<file path="config.mk">
export PLATFORM = ihp-sg13g2
export DESIGN_NAME = sqrt_arbiter
export DESIGN_NICKNAME = d
export VERILOG_FILES = /design/src/rtl/sqrt_arbiter.sv
export SDC_FILE = /design/constraint.sdc
export NUM_CORES = 1
export LEC_CHECK = 0
export ABC_AREA = 0
export BUFFER_PORTS_ARGS = -buffer_cell sg13g2_buf_2
export CORE_UTILIZATION = 40
export DETAILED_ROUTE_END_ITERATION = 12
export PLACE_DENSITY = 0.81
export REMOVE_ABC_BUFFERS = 1
export SYNTH_ARGS = -nofsm -noshare
export SYNTH_HDL_FRONTEND = slang
export SYNTH_SLANG_ARGS = --single-unit
</file>
<file path="constraint.sdc">
create_clock -name clk_i -period 0.91 [get_ports clk_i]
set_input_delay 0.0455 -clock clk_i [delete_from_list [all_inputs] [get_ports clk_i]]
set_output_delay 0.0455 -clock clk_i [all_outputs]
set_load 0.02 [all_outputs]
</file>
<file path="src/rtl/sqrt_arbiter.sv">
// sqrt_arbiter: two-client round-robin arbiter and sequencer for the shared
// odd-number-accumulation square-root datapath, with an iteration watchdog.
module sqrt_arbiter #(
    parameter int unsigned WIDTH    = 8,
    parameter int unsigned MAX_ITER = 2 ** (WIDTH / 2)
) (
    input  logic                   clk_i,
    input  logic                   clr_i,
    input  logic                   req0_i,
    input  logic                   req1_i,
    input  logic [WIDTH-1:0]       op0_i,
    input  logic [WIDTH-1:0]       op1_i,
    output logic                   ack0_o,
    output logic                   ack1_o,
    output logic [WIDTH/2-1:0]     root_out_o,
    output logic                   err_o,
    output logic                   busy_o,
    output logic [WIDTH-1:0]       dp_operand_o,
    output logic                   en_a_o,
    output logic                   en_del_o,
    output logic                   en_sq_o,
    output logic                   en_out_o,
    output logic                   ld_add_o,
    input  logic                   greater_i,
    input  logic [WIDTH/2-1:0]     dp_root_i
);

    localparam int unsigned RW = WIDTH / 2;
    localparam int unsigned IW = $clog2(MAX_ITER + 1);

    typedef enum logic [2:0] {
        S_IDLE,
        S_LOAD,
        S_RUN,
        S_OUT,
        S_CAPT,
        S_DONE
    } state_t;

    state_t          state_q;
    logic            sel_q;
    logic            last_gnt_q;
    logic [IW-1:0]   iter_q;
    logic            abort_q;
    logic [RW-1:0]   root_out_q;
    logic            err_q;
    logic            ack0_q;
    logic            ack1_q;
    logic            busy_q;

    logic            sel_d;
    logic            run_step;

    // Winner for a new grant: on a tie, the requester not served last time.
    always_comb begin
        sel_d = 1'b0;
        if (req0_i && req1_i) begin
            sel_d = ~last_gnt_q;
        end else begin
            sel_d = req1_i;
        end
    end

    // One accumulate step is allowed while the comparator is low and the watchdog has budget.
    assign run_step = (state_q == S_RUN) && !greater_i && (iter_q < IW'(MAX_ITER));

    // Sequencer state, grant bookkeeping, result capture and acknowledge.
    always_ff @(posedge clk_i) begin
        if (clr_i) begin
            state_q    <= S_IDLE;
            sel_q      <= 1'b0;
            last_gnt_q <= 1'b1;
            iter_q     <= '0;
            abort_q    <= 1'b0;
            root_out_q <= '0;
            err_q      <= 1'b0;
            ack0_q     <= 1'b0;
            ack1_q     <= 1'b0;
            busy_q     <= 1'b0;
        end else begin
            ack0_q <= 1'b0;
            ack1_q <= 1'b0;
            case (state_q)
                S_IDLE: begin
                    if (req0_i || req1_i) begin
                        sel_q   <= sel_d;
                        busy_q  <= 1'b1;
                        state_q <= S_LOAD;
                    end
                end
                S_LOAD: begin
                    iter_q  <= '0;
                    state_q <= S_RUN;
                end
                S_RUN: begin
                    if (greater_i) begin
                        state_q <= S_OUT;
                    end else if (run_step) begin
                        iter_q <= iter_q + IW'(1);
                    end else begin
                        abort_q <= 1'b1;
                        state_q <= S_OUT;
                    end
                end
                S_OUT: begin
                    state_q <= S_CAPT;
                end
                S_CAPT: begin
                    root_out_q <= abort_q ? '1 : dp_root_i;
                    err_q      <= abort_q;
                    last_gnt_q <= sel_q;
                    ack0_q     <= ~sel_q;
                    ack1_q     <= sel_q;
                    state_q    <= S_DONE;
                end
                S_DONE: begin
                    abort_q <= 1'b0;
                    busy_q  <= 1'b0;
                    state_q <= S_IDLE;
                end
                default: begin
                    busy_q  <= 1'b0;
                    state_q <= S_IDLE;
                end
            endcase
        end
    end

    // Datapath enables: Moore in LOAD/OUT, Mealy on the comparator in RUN.
    always_comb begin
        en_a_o   = 1'b0;
        en_del_o = 1'b0;
        en_sq_o  = 1'b0;
        en_out_o = 1'b0;
        ld_add_o = 1'b0;
        case (state_q)
            S_LOAD: begin
                en_a_o   = 1'b1;
                en_del_o = 1'b1;
                en_sq_o  = 1'b1;
            end
            S_RUN: begin
                en_a_o   = run_step;
                en_del_o = run_step;
                en_sq_o  = run_step;
                ld_add_o = run_step;
            end
            S_OUT: begin
                en_out_o = 1'b1;
            end
            default: begin
            end
        endcase
    end

    assign dp_operand_o = sel_q ? op1_i : op0_i;
    assign ack0_o       = ack0_q;
    assign ack1_o       = ack1_q;
    assign root_out_o   = root_out_q;
    assign err_o        = err_q;
    assign busy_o       = busy_q;

endmodule

</file>
==> results.py, run 1 <==
metrics = {
    "grt": {
        "grt_overflow": 0,
        "antenna_found_initial": 0,
        "grt_usage_pct": 5.67,
        "grt_pass1_wl_um": 6650,
        "grt_max_degree": 9,
        "grt_pass1_vias": 1033,
    },
    "run": {
        "drv_cap": 0,
    },
    "sta": {
        "rsz0062_at_grt": "yes",
        "worstMarginPinSlew_ps": 132,
        "min_period_ps": 926,
        "clock_skew_ps": 9.92,
        "max_clock_freq_ghz": 1.08,
        "setup_slack_ps": -16.0,
        "hold_ws_ps": 31.0,
        "drv_fanout": 0,
        "finalMaxSlewViolations": 0,
        "slew_headroom_pct": 94.7,
        "setup_viol": 4,
        "period_share_pct": 102,
        "hold_violations": 0,
    },
    "yosys": {
        "synth_top_cell_by_area": "dfrbpq_1",
        "yosysSeqAreaShare_pct": 48.5,
        "netlist_instances": 114,
        "ys_ff_latch": 19,
        "yosysWarningCount": 1,
        "synth_top_area_share_pct": 48.5,
        "synth_area_leaders": "dfrbpq_1, mux2_1, nor3_1, a21oi_1, nor2_1",
        "synth_cell_type_count": 28,
        "ys.flop_type": "dfrbpq_1",
        "synth_area_um2": 1920,
        "syn_area_per_cell_um2": 16.8,
    },
    "drt": {
        "drc_errors": 0,
        "first_pass_iters": 4,
        "via_count": 1060,
        "drtIter0Drc": 62,
        "viasPerCell": 5.30,
        "drt_wl_total_um": 4330,
        "wl_per_cell_um": 21.7,
        "antenna_left": 0,
    },
    "place": {
        "place.gp.congestion": 0.489,
        "portBuffers": 45,
        "dp_hpwl_um": 3370,
        "dp_cells": 180,
        "place_ws_ps": 9.80,
    },
    "clock_network": {
        "cts_num_sinks": 19,
        "cts_buffers": 5,
        "clock_latency_ps": 190,
        "cts_buffer_depth": 2,
        "cts_max_level": 2,
        "clock-root-buffer": "buf_2",
        "clkTransAtPathRegs_ps": 60,
        "ctsHoldBuffers": 0,
        "cts_tree": "built",
    },
    "outcome": {
        "status": "finished with violations",
        "violations": "negative setup slack",
    },
    "power": {
        "p_per_area_nw_per_um2": 730,
        "p_leak_nw": 124,
        "ir_drop_uv": 8410,
    },
    "critical_path": {
        "r2r-start": "state_q[0]",
        "r2r_slack_ps": -20,
        "timing.rr.end": "iter_q[1]",
        "path_cells": "nor3_2 -> a21oi_2 -> nor2_2 -> buf_2",
        "r2r_cells": 5,
        "cp_max_fo": 6,
        "required_ps": 860,
        "cp_slowest_cell": "dfrbpq_2",
        "cp-end-kind": "primary output",
        "slowest_delay_ps": 230,
        "arrival_ps": 880,
        "start_kind": "flip-flop",
        "cp-endpoint": "en_sq_o",
        "critPathKind": "flip-flop to primary output",
        "critPathLaunch": "state_q[0]",
    },
    "final_layout": {
        "nNetsFinal": 226,
        "final_cell_count_no_fill": 200,
        "layout_commonest_cell": "buf_2",
        "layout-drive-gt1-share_pct": 37.0,
        "fill_cells": 238,
        "layout_common_cells": "buf_2, buf_1, tiehi",
        "syn_to_final_growth_pct": 40.7,
        "diodes": 0,
        "utilization_pct": 61.3,
    },
    "die": {
        "fp.dieArea_um2": 10900,
        "start_util_pct": 43.5,
        "dieWidth_um": 104,
        "placement_rows": 17,
        "core_area_um2": 4410,
        "tap_cells": 0,
        "die_y_um": 104,
        "io_pins": 46,
    },
    "worst_hold_path": {
        "hold_class": "primary input to flip-flop",
        "hp-start": "clr_i",
    },
}
layout make-up:
class	instances	area, µm²	area share [%]
Sequential cell	19	940	34.8
Multi-Input combinational cell	76	838	31.0
Timing Repair Buffer	70	677	25.1
Tie cell	19	138	5.10
Inverter	10	58.1	2.15
Clock buffer	5	45.4	1.68
Clock inverter	1	5.44	0.201
metal layers:
metal	vias up	track usage [%]	wire, µm
Metal1	560	-	-
Metal2	470	16.0	2570
Metal3	30	7.81	1670
Metal4	0	0	84
Metal5	-	0	0
timing repair:
| item | 4_1_cts | 5_1_grt |
|---|---|---|
| pin swaps | 2 | 5 |
| resized for setup | 5 | 17 |
| setup buffers | 5 | 10 |
| endpoints found under the setup margin | 17 | 20 |
synth_stat cells, types with 3 or more instances:
cell,number
a21o_1,3
nand3_1,3
nor2_1,9
or4_1,3
buf_1,4
dfrbpq_1,19
o21ai_1,7
a21oi_1,8
inv_1,10
mux2_1,9
nor4_1,3
nor3_1,13
nand2_1,6
report_power, final:
| group | switching [mW] | internal, mW |
|---|---|---|
| Combinational | 0.234 | 0.237 |
| Sequential | 0.0285 | 1.18 |
| Clock | 0.182 | 0.113 |
sequential cells by signal, summed over array words and instances, names as in the netlist:
name        count
sel_q           1
state_q         3
busy_o          1
last_gnt_q      1
iter_q          5
root_out_o      4
ack1_o          1
ack0_o          1
abort_q         1
err_o           1
metrics by stage:
step	total power, mW	cell area, µm²	TNS [ps]
floorplan	1.43	1930	-347
global placement	1.58	2430	0
detailed placement	1.59	2430	0
CTS	1.90	2530	-3.14
global route	2.07	2700	-504
finish	1.97	2700	-50.9
logic make-up after synthesis:
family                 after synthesis  synth area share (%)
AO/OA/AOI/OAI                       21                  11.2
multiplexers                         9                  8.51
flip-flops                          19                  48.5
buffers and inverters               18                  8.88
AND/OR/NAND/NOR                     45                  21.8
XOR/XNOR                             1                 0.756
other                                1                 0.378
worst max-delay path: cells and delay by family, from the launching register on:
family                 cells  cell delay [ps]
AO/OA/AOI/OAI              1               90
buffers and inverters      1              130
flip-flops                 1              230
AND/OR/NAND/NOR            2              230
worst min-delay path by stage:
| stage | endpoint | slack, ps | cells after the start |
|---|---|---|---|
| 2_1_floorplan | busy_o | 100 | 1 |
| 3_3_place_gp | sel_q | 230 | 2 |
| 3_5_place_dp | sel_q | 240 | 2 |
| 4_1_cts | iter_q[0] | 20 | 2 |
| 5_1_grt | iter_q[0] | 20 | 2 |
| 6_report | iter_q[0] | 30 | 2 |
(Power assumes the default switching activity.)
==> run 2: changes to the inputs <==
--- a/config.mk
+++ b/config.mk
@@ -8,6 +8,7 @@
 export ABC_AREA = 0
 export BUFFER_PORTS_ARGS = -buffer_cell sg13g2_buf_2
 export CORE_UTILIZATION = 40
+export CTS_BUF_LIST = sg13g2_buf_8
 export DETAILED_ROUTE_END_ITERATION = 12
 export PLACE_DENSITY = 0.81
 export REMOVE_ABC_BUFFERS = 1
==> results.py, run 2 (same netlist as run 1, synthesis figures left out) <==
metrics = {
    "outcome": {
        "status": "finished, final reports clean",
    },
    "critical_path": {
        "cp_max_fo": 6,
        "crit_cells": 5,
        "slowest_delay_ps": 220,
        "path_cells": "nor2b_2 -> nand3_1 -> buf_2 -> o21ai_1 -> a21oi_1",
        "cpLargestDelayFamily": "simple AND/OR/NAND/NOR gates",
        "r2r_cells": 5,
        "worst-path-buf-inv": 1,
        "start_kind": "flip-flop",
        "arrival_ps": 880,
        "required_ps": 930,
        "cp_slowest_cell": "dfrbpq_2",
        "critPathKind": "flip-flop to flip-flop",
        "cp-end-kind": "flip-flop",
    },
    "drt": {
        "first_pass_iters": 4,
        "drtIter0Drc": 75,
        "drc_errors": 0,
        "dr_wl_metal3_um": 1630,
        "wl_per_cell_um": 21.4,
        "wl_metal2_um": 2440,
        "via_count": 1004,
        "viasPerCell": 5.23,
        "antenna_left": 0,
        "drt_wl_total_um": 4110,
        "wl_metal4_um": 35,
    },
    "sta": {
        "tns_ps": 0,
        "worstMarginPinSlew_ps": 199,
        "finalMaxSlewViolations": 0,
        "drv_fanout": 0,
        "rsz0062_at_grt": "yes",
        "setup_slack_ps": 50.8,
        "min_period_ps": 859,
        "max_clock_freq_ghz": 1.16,
        "hold_violations": 0,
        "slew_headroom_pct": 92.1,
        "hold_ws_ps": 86.2,
        "period_share_pct": 94.4,
        "setup_viol": 0,
        "clock_skew_ps": 3.40,
    },
    "die": {
        "start_util_pct": 43.5,
        "dieWidth_um": 104,
        "fp.dieArea_um2": 10900,
        "placement_rows": 17,
        "tap_cells": 0,
        "io_pins": 46,
        "die_y_um": 104,
        "core_area_um2": 4410,
    },
    "final_layout": {
        "top_register": "iter_q",
        "layout_commonest_cell": "buf_2",
        "nNetsFinal": 218,
        "layout_common_cells": "buf_2, tiehi, dfrbpq_1",
        "layout-drive-gt1-share_pct": 32.8,
        "fill_cells": 240,
        "largest_reg_flops": 5,
        "stdcell_area_um2": 2610,
        "final_cell_count_no_fill": 192,
        "diodes": 0,
        "syn_to_final_growth_pct": 36.0,
        "utilization_pct": 59.2,
    },
    "grt": {
        "top_usage_layer": "Metal2",
        "metal4_usage_pct": 0,
        "grt_pass1_vias": 1023,
        "grt_usage_pct": 5.57,
        "use_metal3_pct": 7.71,
        "grt_max_degree": 9,
        "use_metal2_pct": 15.6,
        "antenna_found_initial": 0,
        "grt_pass1_wl_um": 6510,
        "grt_overflow": 0,
    },
    "run": {
        "drv_cap": 0,
    },
    "place": {
        "place.gp.congestion": 0.489,
        "place_ws_ps": 9.80,
        "portBuffers": 45,
        "dp_hpwl_um": 3370,
        "placement.cell_area_um2": 2430,
        "dp_cells": 180,
    },
    "clock_network": {
        "clock_latency_ps": 140,
        "clock-root-buffer": "buf_8",
        "clkTransAtPathRegs_ps": 30,
        "cts_buffers": 5,
        "cts_buffer_depth": 2,
        "ctsHoldBuffers": 0,
        "cts_num_sinks": 19,
        "cts_max_level": 2,
        "cts_tree": "built",
    },
    "power": {
        "power_mw": 2.24,
        "p_leak_nw": 128,
        "p_per_area_nw_per_um2": 858,
        "ir_drop_uv": 7570,
    },
    "worst_hold_path": {
        "hold_depth": 2,
        "hold_class": "primary input to flip-flop",
    },
}
-- run 2: layer usage --
metal,up-vias,part of all wire [%]
Metal4,0,0.85
Metal3,10,40
Metal5,-,0
Metal2,448,59
Metal1,546,-
-- run 2: where the power goes --
part           switching [mW]  internal, mW
Combinational           0.209         0.183
Clock                   0.222         0.407
Sequential             0.0320          1.19
-- run 2: area by class of cell --
cell class | count | area, µm² | area share, %
Sequential cell | 19 | 936 | 35.9
Multi-Input combinational cell | 76 | 816 | 31.3
Timing Repair Buffer | 62 | 543 | 20.8
Tie cell | 19 | 138 | 5.28
Clock buffer | 5 | 118 | 4.52
Inverter | 10 | 54.4 | 2.08
Clock inverter | 1 | 5.44 | 0.208
-- run 2: what timing repair did --
action,CTS,global route
hold endpoints to repair,0,0
setup endpoints to repair,5,17
gates resized for setup,2,4
setup buffers,2,4
pin swaps,1,3
-- run 2: worst paths after layout --
path	from	endpoint	slack, ps
worst min register to register	err_o	err_o	310
worst max-delay path	state_q[1]	iter_q[2]	50
worst max register to register	state_q[1]	iter_q[2]	50
worst min-delay path	clr_i	sel_q	90
-- run 2: worst reg2reg max path: stages, from the launching register on --
cell and delay (ps):
dfrbpq_2 220, nor2b_2 140, nand3_1 100, buf_2 110, o21ai_1 100, a21oi_1 70
